--- src/rtl/stream_decryptor_pkg.sv ---
// Shared cipher definitions for the stream encryptor/decryptor pair.
// Holds the secret key bytes, the message FSM encoding and the key lookup helper.
package stream_decryptor_pkg;

    localparam int SECRET_LEN = 7;
    localparam logic [8*SECRET_LEN-1:0] SECRET = "SECRETK";

    typedef enum logic [1:0] {
        ST_IDLE = 2'd0,
        ST_RUN  = 2'd1,
        ST_DONE = 2'd2
    } cipher_state_t;

    // Byte 0 of the string literal sits in the most significant byte.
    function automatic logic [7:0] secret_byte(input int unsigned idx);
        int unsigned pos;
        pos = idx % SECRET_LEN;
        return SECRET[8*(SECRET_LEN-1-pos) +: 8];
    endfunction

endpackage

--- src/rtl/stream_decryptor_if.sv ---
// Byte stream handshake bundle: cipher bytes in (s_*), plain bytes out (m_*).
// The slave modport is the decryptor's view; master is the traffic source/sink.
interface stream_decryptor_if;
    logic       s_valid;
    logic       s_ready;
    logic [7:0] s_data;
    logic       s_last;
    logic       m_valid;
    logic       m_ready;
    logic [7:0] m_data;
    logic       m_last;

    modport master (
        output s_valid, s_data, s_last, m_ready,
        input  s_ready, m_valid, m_data, m_last
    );

    modport slave (
        input  s_valid, s_data, s_last, m_ready,
        output s_ready, m_valid, m_data, m_last
    );
endinterface

--- src/rtl/stream_decryptor.sv ---
// Stream decryptor: plain = cipher - SECRET[key_idx], key restarts at every message.
// Latency: 1 cycle through a single output register, full throughput.
// Backpressure: s_ready follows the output register; held low while the final byte waits.
module stream_decryptor
    import stream_decryptor_pkg::*;
#(
    parameter int MSG_LEN = 22,
    parameter int SEC_LEN = 7
) (
    input  logic               clk,
    input  logic               rst_n,
    stream_decryptor_if.slave  bus,
    output logic               len_err,
    output logic               msg_done
);

    localparam int BW = (MSG_LEN > 1) ? $clog2(MSG_LEN) : 1;
    localparam int KW = (SEC_LEN > 1) ? $clog2(SEC_LEN) : 1;
    localparam logic [BW-1:0] LAST_BYTE = BW'(MSG_LEN - 1);
    localparam logic [KW-1:0] LAST_KEY  = KW'(SEC_LEN - 1);

    cipher_state_t state_q, state_d;
    logic [BW-1:0] byte_idx;
    logic [KW-1:0] key_idx;
    logic          out_vld;
    logic [7:0]    out_dat;
    logic          out_last;

    logic          s_ready_c;
    logic          in_fire;
    logic          out_fire;
    logic          at_last_byte;
    logic          is_final;

    always_comb begin
        at_last_byte = (byte_idx == LAST_BYTE);
        is_final     = bus.s_last || at_last_byte;
        s_ready_c    = rst_n && (state_q != ST_DONE) && (!out_vld || bus.m_ready);
        in_fire      = bus.s_valid && s_ready_c;
        out_fire     = out_vld && bus.m_ready;
        msg_done     = rst_n && out_fire && out_last;

        state_d = state_q;
        unique case (state_q)
            ST_IDLE: if (in_fire) state_d = is_final ? ST_DONE : ST_RUN;
            ST_RUN:  if (in_fire && is_final) state_d = ST_DONE;
            ST_DONE: if (out_fire && out_last) state_d = ST_IDLE;
            default: state_d = ST_IDLE;
        endcase
    end

    always_ff @(posedge clk) begin
        if (!rst_n) begin
            state_q  <= ST_IDLE;
            byte_idx <= '0;
            key_idx  <= '0;
            out_vld  <= 1'b0;
            out_dat  <= 8'h00;
            out_last <= 1'b0;
            len_err  <= 1'b0;
        end else begin
            state_q <= state_d;
            if (in_fire) begin
                out_vld  <= 1'b1;
                out_dat  <= bus.s_data - secret_byte(32'(key_idx));
                out_last <= is_final;
                // Indices are zeroed on the final byte so IDLE is always entered clean.
                if (is_final) begin
                    byte_idx <= '0;
                    key_idx  <= '0;
                end else begin
                    byte_idx <= byte_idx + 1'b1;
                    key_idx  <= (key_idx == LAST_KEY) ? '0 : key_idx + 1'b1;
                end
                if (bus.s_last != at_last_byte) len_err <= 1'b1;
            end else if (out_fire) begin
                out_vld <= 1'b0;
            end
        end
    end

    assign bus.s_ready = s_ready_c;
    assign bus.m_valid = out_vld;
    assign bus.m_data  = out_dat;
    assign bus.m_last  = out_last;

endmodule

--- src/flat_wrapper.sv ---
// flat-port wrapper written by rule: the top's interface ports become plain ports
module stream_decryptor_flat import stream_decryptor_pkg::*;
#(
    parameter int MSG_LEN = 22,
    parameter int SEC_LEN = 7
)
  (clk, rst_n, len_err, msg_done, bus_s_valid, bus_s_data, bus_s_last, bus_m_ready, bus_s_ready, bus_m_valid, bus_m_data, bus_m_last);
  stream_decryptor_if bus_i ();
  input  logic clk;
  input  logic rst_n;
  output logic len_err;
  output logic msg_done;
  input wire logic [$bits(bus_i.s_valid)-1:0] bus_s_valid;
  input wire logic [$bits(bus_i.s_data)-1:0] bus_s_data;
  input wire logic [$bits(bus_i.s_last)-1:0] bus_s_last;
  input wire logic [$bits(bus_i.m_ready)-1:0] bus_m_ready;
  output wire logic [$bits(bus_i.s_ready)-1:0] bus_s_ready;
  output wire logic [$bits(bus_i.m_valid)-1:0] bus_m_valid;
  output wire logic [$bits(bus_i.m_data)-1:0] bus_m_data;
  output wire logic [$bits(bus_i.m_last)-1:0] bus_m_last;
  assign bus_i.s_valid = bus_s_valid;
  assign bus_i.s_data = bus_s_data;
  assign bus_i.s_last = bus_s_last;
  assign bus_i.m_ready = bus_m_ready;
  assign bus_s_ready = bus_i.s_ready;
  assign bus_m_valid = bus_i.m_valid;
  assign bus_m_data = bus_i.m_data;
  assign bus_m_last = bus_i.m_last;
  stream_decryptor #(.MSG_LEN(MSG_LEN), .SEC_LEN(SEC_LEN)) u_core (.clk(clk), .rst_n(rst_n), .bus(bus_i), .len_err(len_err), .msg_done(msg_done));
endmodule
--- config.mk ---
export PLATFORM = asap7
export DESIGN_NAME = stream_decryptor_flat
export DESIGN_NICKNAME = d
export VERILOG_FILES = /design/src/rtl/stream_decryptor_pkg.sv /design/src/rtl/stream_decryptor_if.sv /design/src/rtl/stream_decryptor.sv /design/src/flat_wrapper.sv
export SDC_FILE = /design/constraint.sdc
export NUM_CORES = 1
export LEC_CHECK = 0
export BUFFER_PORTS_ARGS = -buffer_cell BUFx2_ASAP7_75t_R
export CORE_UTILIZATION = 45
export CORNER = TC
export DETAILED_ROUTE_END_ITERATION = 8
export PLACE_DENSITY = 0.7
export SETUP_SLACK_MARGIN = 5.0
export SLEW_MARGIN = 25
export SYNTH_ARGS = -nofsm -noshare
export SYNTH_HDL_FRONTEND = slang
export SYNTH_SLANG_ARGS = --single-unit
--- constraint.sdc ---
# times in ps, capacitances in fF
create_clock -name clk -period 330 [get_ports clk]
set_clock_uncertainty 10 [all_clocks]
set_input_delay 49.5 -clock clk [delete_from_list [all_inputs] [get_ports clk]]
set_output_delay 49.5 -clock clk [all_outputs]
set_load 5 [all_outputs]
==> results.yml, run 1 <==
finish:
  final_util_pct: 58.06
  fin_nets: 201
  multiInputGateArea_um2: 11.18
  fin_cells: 232
  drive_gt1_share_pct: 55.38
  seqCellArea_um2: 6.138
  antenna_cells: 0
  syn_to_final_growth_pct: 23.37
  fillers: 212
detailed_routing:
  drtIter0Drc: 6
  drt-vias-per-instance: 5.888
  wl_per_cell_um: 1.478
  firstDrtPassIters: 2
  drt_wl_total_um: 343
  final_antenna_net_count: 0
  via_count: 1366
  drc: 0
synth:
  yosys.area.top_type: "DFFHQNx1"
  yosysSeqAreaShare_pct: 32.61
  syn-num-nets: 164
  syn_area_um2: 18.78
  synth_seq_cells: 21
  synth_area_leaders: "DFFHQNx1, XNOR2x2, AND3x1"
  post_synth_num_cell_types: 32
  synthDominantCellAreaShare_pct: 32.61
  synth_common_cells: "DFFHQNx1, INVx1, AND3x1"
  synth-main-ff-cell: "DFFHQNx1"
  synth.avg_cell_area_um2: 0.1252
  yosys_warnings: 1
  async_flop_share_pct: 0
  synthCells: 150
grt:
  grt_pass1_vias: 1355
  grt_pass1_wl_um: 567
  grt_max_degree: 21
  grt_use_total_pct: 6.294
  grt.overflow.total: 0
place:
  place_inst: 225
  port_buffers: 25
  dp_hpwl_um: 268.9
  place.gp.congestion: 0.4765
critical_path:
  path_buf_inv: 0
  crit_end: "u_core.bus.m_data[7]"
  start_kind: "register"
  regToRegSetupSlack_ps: -1
  crit_family: "compound AO/OA/AOI/OAI gates"
  critPathCaptureType: "register"
  critical_path_class: "register to register"
  reg2reg_depth: 10
  arrival_ps: 370
  slowest_stage: "DFFHQNx1"
  reg2reg_from: "u_core.key_idx[2]"
  critPathMaxFanout: 3
  cpPeakStageDelay_ps: 63
  r2r_end: "u_core.bus.m_data[7]"
  cp.required_ps: 369
  cp.depth: 10
  setup.worst_path.start: "u_core.key_idx[2]"
  crit_chain: "XOR2x2 > AND2x4 > NOR2x2 > FAx1 > OR2x2 > OA21x2 > AO21x2 > MAJx2 > OA211x2 > AO221x2"
floorplan:
  die_w_um: 8.459
  die_area_um2: 71.55
  die_h_um: 8.459
  coreArea_um2: 39.91
  start_util_pct: 47.06
  row_count: 23
  ioPinCount: 26
sta:
  hold_viol: 0
  fin_crit_ps: 331.2
  worstMarginPinSlew_ps: 55.30
  finalSetupViolCount: 1
  grt_setup_unrepaired: "yes"
  fin_crit_sh_pct: 100.4
  max_freq_ghz: 3.019
  slew_viol_final: 0
  slew_headroom_pct: 82.72
  layout_setup_ws_ps: -1.247
cts:
  clk_path_buf_depth: 2
  clk_latency_ps: 47
  root_buffer: "BUFx2"
  cts_tree: "done"
  clk_pin_slew_ps: 38
  cts_sinks: 21
  cts_buffers: 3
  htree_num_levels: 1
power_and_ir_drop:
  powerDensity_nw_per_um2: 7584
  vdd_drop_max_mv: 2.773
  leakagePower_nw: 21.88
status:
  status: "complete, but fails checks"
  violations: "setup timing"
hold_path:
  min_path_cells: 3
  min_path_type: "input port to register"
run:
  maxCapViolCount: 0
## flip-flops by register name, summed over array words and instances, names as in the netlist
register,cells
u_core.state_q,2
u_core.bus.m_data,8
u_core.len_err,1
u_core.byte_idx,5
u_core.bus.m_last,1
u_core.key_idx,3
u_core.bus.m_valid,1
## worst min path at each step
stage	from	end	slack, ps
after floorplan	bus_s_data[6]	u_core.bus.m_data[6]	55
after global placement	u_core.len_err	u_core.len_err	58
after detailed placement	u_core.byte_idx[3]	u_core.byte_idx[3]	59
after CTS	bus_s_data[6]	u_core.bus.m_data[6]	18
after global routing	bus_s_data[6]	u_core.bus.m_data[6]	18
final	bus_s_data[6]	u_core.bus.m_data[6]	17
## per-layer routing
layer | share of wire (%) | wire, µm | vias up | GRT usage (%)
M1 | - | - | 579 | -
M2 | 39 | 134 | 714 | 13.52
M3 | 49 | 168 | 59 | 13.20
M4 | 8.5 | 29 | 14 | 1.861
M5 | 2.9 | 10 | 0 | 1.953
M6 | 0 | 0 | 0 | 0
M7 | 0 | 0 | - | 0
## per-stage QoR
stage / total power [mW] / hold WS [ps] / setup slack [ps] / setup TNS (ps) / area, µm²
2_1_floorplan: 0.1217 / 54.69 / -19.65 / -31.78 / 18.91
6_report: 0.1757 / 17.22 / -1.247 / -1.247 / 23.17
4_1_cts: 0.1766 / 18.04 / -4.385 / -4.385 / 23.08
3_3_place_gp: 0.1323 / 58.04 / -6.874 / -6.874 / 22.45
5_1_grt: 0.1803 / 17.65 / -11.48 / -11.48 / 23.17
3_5_place_dp: 0.1329 / 59.18 / -12.40 / -16.97 / 22.45
## layout make-up
class,count,area share (%)
Tap cell,46,5.790
Sequential cell,21,26.49
Multi-Input combinational cell,100,48.27
Inverter,22,4.468
Timing Repair Buffer,39,13.15
Clock buffer,4,1.825
## cells in the final DEF, fill, tap and decap left out, types with 2 or more instances in the layout
master / n
INVx1: 20
OR3x1: 3
BUFx3: 14
OR2x2: 3
OAI21x1: 2
OR4x1: 2
DFFHQNx1: 20
XNOR2x2: 10
AND2x2: 10
AND3x1: 14
NAND2x1: 4
BUFx2: 28
MAJx2: 2
OA21x2: 10
AO21x2: 2
NOR2x1: 3
AO21x1: 9
AO31x2: 3
OA211x2: 10
## worst min-delay path, stage by stage
cell and delay, ps:
BUFx2 16, OAI21x1 10, AO31x2 20
## repair_timing
action | CTS | global route
pin swaps | 2 | 0
hold buffers | 0 | 0
setup endpoints to repair | 3 | 3
setup buffers | 2 | 1
gates cloned | 0 | 0
gates resized for setup | 2 | 0
## power by group
group	internal (mW)	switching [mW]	leakage, nW
clock network	0.0221	0.0237	0.512
registers	0.0801	0.00195	4.73
logic	0.0236	0.0242	16.6
total	0.126	0.0498	21.9
## logic make-up after synthesis
kind of cell | share of synthesized area [%]
adder cells (fa/ha/maj) | 2.484
AND/OR/NAND/NOR | 22.98
AO/OA/AOI/OAI | 23.99
buffers and inverters | 8.540
flip-flops | 32.61
XOR/XNOR | 9.394
Power figures use the tool's default switching activity.
==> run 2, diff against run 1 <==
ABC_AREA = 1   (was not set)
PLACE_DENSITY = 0.73   (was 0.7)
==> run 2 against run 1 <==
Effect of this change:
- the flow now finishes without violations
- via count is 2.0% higher
- maximum frequency is 3.4% higher
- synthesized cell count is 13% higher
- critical path depth is 1 higher
- total power is 2.1% higher
- sequential share of layout area is 0.90 points lower
- worst hold slack worse by 7.9 ps
- critical endpoint is now u_core.bus.m_data[6]
- largest power group unchanged
==> results.yml, run 2 <==
critical_path:
  slowest_stage: "DFFHQNx1"
  critical_path_class: "register to register"
  cp.required_ps: 356
  start_kind: "register"
  crit_top_cell: "AOI21x1"
  critPathCaptureType: "register"
  cp.depth: 11
  cpPeakStageDelay_ps: 64
  path_buf_inv: 1
  reg2reg_depth: 11
  crit_chain: "NOR2x1 > XOR2x2 > NAND2x2 > NAND2x1 > INVx1 > FAx1 > NAND3x1 > AOI21x1 > AOI21x1 > XOR2x1 > AOI21x1"
  arrival_ps: 347
  crit_family: "XOR/XNOR gates"
  critPathMaxFanout: 3
synth:
  yosysSeqAreaShare_pct: 30.68
  synth_seq_cells: 21
  synth-main-ff-cell: "DFFHQNx1"
  async_flop_share_pct: 0
  syn-num-nets: 184
  synth_fa_ha_area_share_pct: 1.680
  post_synth_num_cell_types: 30
  synth_area_leaders: "DFFHQNx1, AOI21x1, INVx1"
  synth.avg_cell_area_um2: 0.1174
  synth_common_cells: "INVx1, DFFHQNx1, AO21x1, OA21x2, AOI21x1"
  yosys.area.top_type: "DFFHQNx1"
  syn_area_um2: 19.96
  synth_compound_area_share_pct: 28.41
  synth_comb_area_leader: "compound AO/OA/AOI/OAI gates"
  synth_most_common_cell: "INVx1"
  synthDominantCellAreaShare_pct: 30.68
  yosys_warnings: 1
  synthCells: 170
  synth_xor_area_share_pct: 4.967
  synth-simple-area-share_pct: 22.79
sta:
  layout_setup_ws_ps: 9.513
  fin_crit_ps: 320.5
  slew_viol_final: 0
  whs_ps: 9.299
  finalSetupViolCount: 0
  fin_crit_sh_pct: 97.12
  hold_viol: 0
  worstMarginPinSlew_ps: 55.61
  max_freq_ghz: 3.120
  fin_tns_setup_ps: 0
  slew_headroom_pct: 82.62
  grt_setup_unrepaired: "yes"
place:
  place.gp.congestion: 0.4898
  dp_hpwl_um: 278.5
  place_inst: 244
  preCtsSetupSlack_ps: 3.971
  port_buffers: 25
grt:
  grt_max_degree: 17
  grt.overflow.total: 0
  grt_use_total_pct: 5.921
  grt_pass1_vias: 1412
  grt_pass1_wl_um: 584
cts:
  clk_latency_ps: 48
  clk_pin_slew_ps: 38
  root_buffer: "BUFx2"
  cts_tree: "done"
  cts_sinks: 21
  htree_num_levels: 1
  cts_buffers: 3
  clk_path_buf_depth: 2
finish:
  fin_nets: 218
  final_cell_mix: "INVx1, BUFx2, DFFHQNx1, OA21x2, AO21x1"
  antenna_cells: 0
  final_common_cell: "INVx1"
  largest_register_ffs: 8
  drive_gt1_share_pct: 38.92
  syn_to_final_growth_pct: 19.87
  fin_cells: 251
detailed_routing:
  final_antenna_net_count: 0
  wl_m4_um: 20
  drt_wl_total_um: 337
  drtIter0Drc: 24
  wl_m3_um: 168
  drt-vias-per-instance: 5.554
  wl_per_cell_um: 1.343
  m2_length_um: 134
  firstDrtPassIters: 2
  via_count: 1394
  drc: 0
hold_path:
  min_path_cells: 3
  min_path_type: "input port to register"
power_and_ir_drop:
  leakagePower_nw: 20.49
  powerDensity_nw_per_um2: 7497
  vdd_drop_max_mv: 1.675
  finalPower_mw: 0.1794
floorplan:
  die_area_um2: 75.00
  ioPinCount: 26
  die_h_um: 8.660
  row_count: 24
  coreArea_um2: 42.69
  start_util_pct: 46.76
  die_w_um: 8.660
run:
  maxCapViolCount: 0
status:
  status: "complete, no violations"
run 2: worst paths after layout:
check                       start              endpoint  slack (ps)
min                 bus_s_data[7]  u_core.bus.m_data[7]           9
min reg2reg  u_core.bus.m_data[6]  u_core.bus.m_data[6]          55
max reg2reg     u_core.key_idx[1]  u_core.bus.m_data[6]          10
max             u_core.key_idx[1]  u_core.bus.m_data[6]          10
run 2: layer usage:
layer  global-route usage, %  vias to the layer above
M4                     1.470                       16
M5                     2.452                        2
M3                     12.26                       50
M2                     12.43                      729
M7                         0                        -
M1                         -                      597
M6                         0                        0
run 2: cell families (layout without fill, tap and decap cells):
kind of cell / after synthesis / in the layout
flip-flops: 21 / 21
buffers and inverters: 44 / 77
AO/OA/AOI/OAI: 53 / 53
XOR/XNOR: 6 / 6
adder cells (fa/ha/maj): 2 / 2
AND/OR/NAND/NOR: 44 / 44
run 2: metrics by stage:
step                util [%]  cell area [µm²]
detailed placement     54.30            23.18
floorplan                  -            19.96
finish                 56.05            23.93
global placement       54.30            23.18
CTS                    55.29            23.61
global route           56.05            23.93
run 2: what timing repair did:
| action | in CTS | in global routing |
|---|---|---|
| setup buffers | 0 | 3 |
| pin swaps | 0 | 1 |
| hold endpoints to repair | 0 | 0 |
| hold buffers | 0 | 0 |
| resized for setup | 0 | 1 |
| setup endpoints to repair | 1 | 3 |
run 2: final cells by class:
cell class / count / area [µm²]
Fill cell: 242 / 18.76
Multi-Input combinational cell: 105 / 11.61
Sequential cell: 21 / 6.124
Timing Repair Buffer: 33 / 2.522
Inverter: 40 / 1.852
Tap cell: 48 / 1.400
Clock buffer: 4 / 0.4228
run 2: where the power goes:
| part | switching, mW | internal, mW |
|---|---|---|
| registers | 0.00195 | 0.0803 |
| logic | 0.0296 | 0.0220 |
| clock network | 0.0234 | 0.0221 |
| total | 0.0549 | 0.124 |
run 2: worst register-to-register path, delay by kind of cell (launching register included):
| family | cells | stage delay [ps] |
|---|---|---|
| xor gates and xnor gates | 2 | 70 |
| DFF | 1 | 64 |
| and+or+nand+nor | 4 | 63 |
| AOI/OAI and AO/OA | 3 | 56 |
| adders and majority gates | 1 | 33 |
| buffers and inverters | 1 | 13 |
==> run 3, diff against run 2 <==
CORE_MARGIN = 2   (was not set)
==> run 3 against run 2 <==
Effect of this change:
- sequential cell count did not move
- final cell count fell by 0.80%
- worst hold slack better by 0.15 ps
- critical path depth did not move
- first-iteration DRC count down 46%
- global-route usage down 1.9 points
- total power grew 0.51%
- clock power increased by 3%
- non-clock buffer count fell by 2
- via count shrank 0.50%
==> results.yml, run 3 (synthesized netlist as in run 2, its figures left out) <==
grt:
  grt_use_total_pct: 4.025
  m4_usage_pct: 1.146
  grt_pass1_wl_um: 595
  grt_pass1_vias: 1342
  grtUsagem3_pct: 7.840
  grt.overflow.total: 0
  use_m2_pct: 8.760
  grt_most_used_layer: "M2"
  grt_max_degree: 17
floorplan:
  row_count: 24
  start_util_pct: 46.76
  die_h_um: 10.66
  die_area_um2: 113.6
  ioPinCount: 26
  coreArea_um2: 42.69
  die_w_um: 10.66
hold_path:
  min_path_cells: 3
  hold_path.startpoint: "bus_s_data[7]"
  min_path_type: "input port to register"
  hold_end: "u_core.bus.m_data[7]"
sta:
  grt_setup_unrepaired: "yes"
  slew_viol_final: 0
  fin_crit_ps: 320.7
  hold_viol: 0
  fin_tns_setup_ps: 0
  finalSetupViolCount: 0
  worstMarginPinSlew_ps: 56.32
  slew_headroom_pct: 82.40
  max_freq_ghz: 3.118
  fin_crit_sh_pct: 97.19
cts:
  clk_path_buf_depth: 2
  cts_sinks: 21
  post_cts_resized: 0
  htree_num_levels: 1
  cts_hold_buf: 0
  clk_pin_slew_ps: 39
  clk_latency_ps: 49
  cts_buffers: 3
  cts_setup_buffers: 0
  root_buffer: "BUFx2"
  cts_tree: "done"
detailed_routing:
  drt_wl_total_um: 358
  firstDrtPassIters: 2
  drtIter0Drc: 13
  drc: 0
  via_count: 1387
  final_antenna_net_count: 0
  drt-vias-per-instance: 5.570
  wl_per_cell_um: 1.438
power_and_ir_drop:
  powerDensity_nw_per_um2: 7609
  power_frac_comb_pct: 28.4
  switching_share_pct: 31.18
  clockPowerShare_pct: 26.0
  p_switching_mw: 0.05620
  seq_power_share_pct: 45.6
  leakagePower_nw: 20.12
  vdd_drop_max_mv: 1.395
  p_int_mw: 0.1241
status:
  status: "complete, no violations"
finish:
  finalInstanceArea_um2: 23.69
  syn_to_final_growth_pct: 18.70
  final_common_cell: "INVx1"
  final_cell_mix: "INVx1, BUFx2, DFFHQNx1, OA21x2, AO21x1"
  fin_cells: 249
  fin_nets: 216
  fillers: 256
  drive_gt1_share_pct: 37.81
  antenna_cells: 0
  largest_register_ffs: 8
critical_path:
  critPathMaxFanout: 3
  cp.required_ps: 357
  reg2reg_from: "u_core.key_idx[0]"
  regToRegSetupSlack_ps: 9
  critical_path_class: "register to register"
  r2r_end: "u_core.bus.m_data[6]"
  start_kind: "register"
  reg2reg_depth: 11
  arrival_ps: 348
  critPathCaptureType: "register"
place:
  dpl_cell_area_um2: 23.18
  place_inst: 244
  dp_hpwl_um: 305.4
  port_buffers: 25
  place.gp.congestion: 0.5221
run:
  maxCapViolCount: 0
[run 3: cell types whose count changed in the layout (fill, tap and decap cells not counted)]
cell / before / now
NAND2x2: 2 / 1
BUFx3: 8 / 6
NAND2x1: 12 / 13
[run 3: area by class of cell]
cell class	count	area, µm²	area share [%]
clock buffers	4	0.4228	1.785
well taps	48	1.400	5.908
flip-flops and latches	21	6.124	25.85
repair buffers	31	2.347	9.908
multi-input cells	105	11.55	48.74
inverters	40	1.852	7.815
[run 3: critical path, cell delays in order, from the launching register on]
cell and delay, ps:
DFFHQNx1 63, NOR2x1 20, XOR2x2 39, NAND2x1 14
NAND2x1 16, INVx1 13, FAx1 31, NAND3x1 19
AOI21x1 23, AOI21x1 19, XOR2x1 29, AOI21x1 13
[run 3: stage by stage]
| stage | hold WS, ps | power (mW) | utilization (%) | setup slack [ps] |
|---|---|---|---|---|
| after floorplan | 48.02 | 0.1269 | - | -3.882 |
| after global placement | 55.18 | 0.1363 | 54.30 | 12.71 |
| after detailed placement | 56.76 | 0.1370 | 54.30 | 7.322 |
| after CTS | 8.047 | 0.1807 | 55.29 | 5.825 |
| after global routing | 7.878 | 0.1851 | 55.50 | -3.455 |
| final | 9.447 | 0.1803 | 55.50 | 9.276 |
[run 3: worst max-delay path by stage]
| stage | end | cells after the start | from |
|---|---|---|---|
| final | u_core.bus.m_data[6] | 11 | u_core.key_idx[0] |
| after global routing | u_core.bus.m_data[6] | 11 | u_core.key_idx[0] |
| after CTS | u_core.bus.m_data[6] | 11 | u_core.key_idx[0] |
| after detailed placement | u_core.bus.m_data[6] | 11 | u_core.key_idx[0] |
| after global placement | u_core.bus.m_data[6] | 11 | u_core.key_idx[0] |
| after floorplan | u_core.bus.m_data[6] | 11 | u_core.key_idx[1] |
[run 3: routing by layer]
| metal | wire length (µm) | vias up |
|---|---|---|
| M1 | - | 592 |
| M2 | 152 | 731 |
| M3 | 167 | 45 |
| M4 | 21 | 19 |
| M5 | 17 | 0 |
| M6 | 0 | 0 |
| M7 | 0 | - |
[run 3: power groups by stage]
stage	clock (mW)	sequential, mW	combinational, mW
floorplan	0	0.0855	0.0415
global placement	0	0.0856	0.0507
global route	0.0488	0.0824	0.0539
CTS	0.0470	0.0823	0.0514
detailed placement	0	0.0857	0.0513
finish	0.0469	0.0822	0.0512
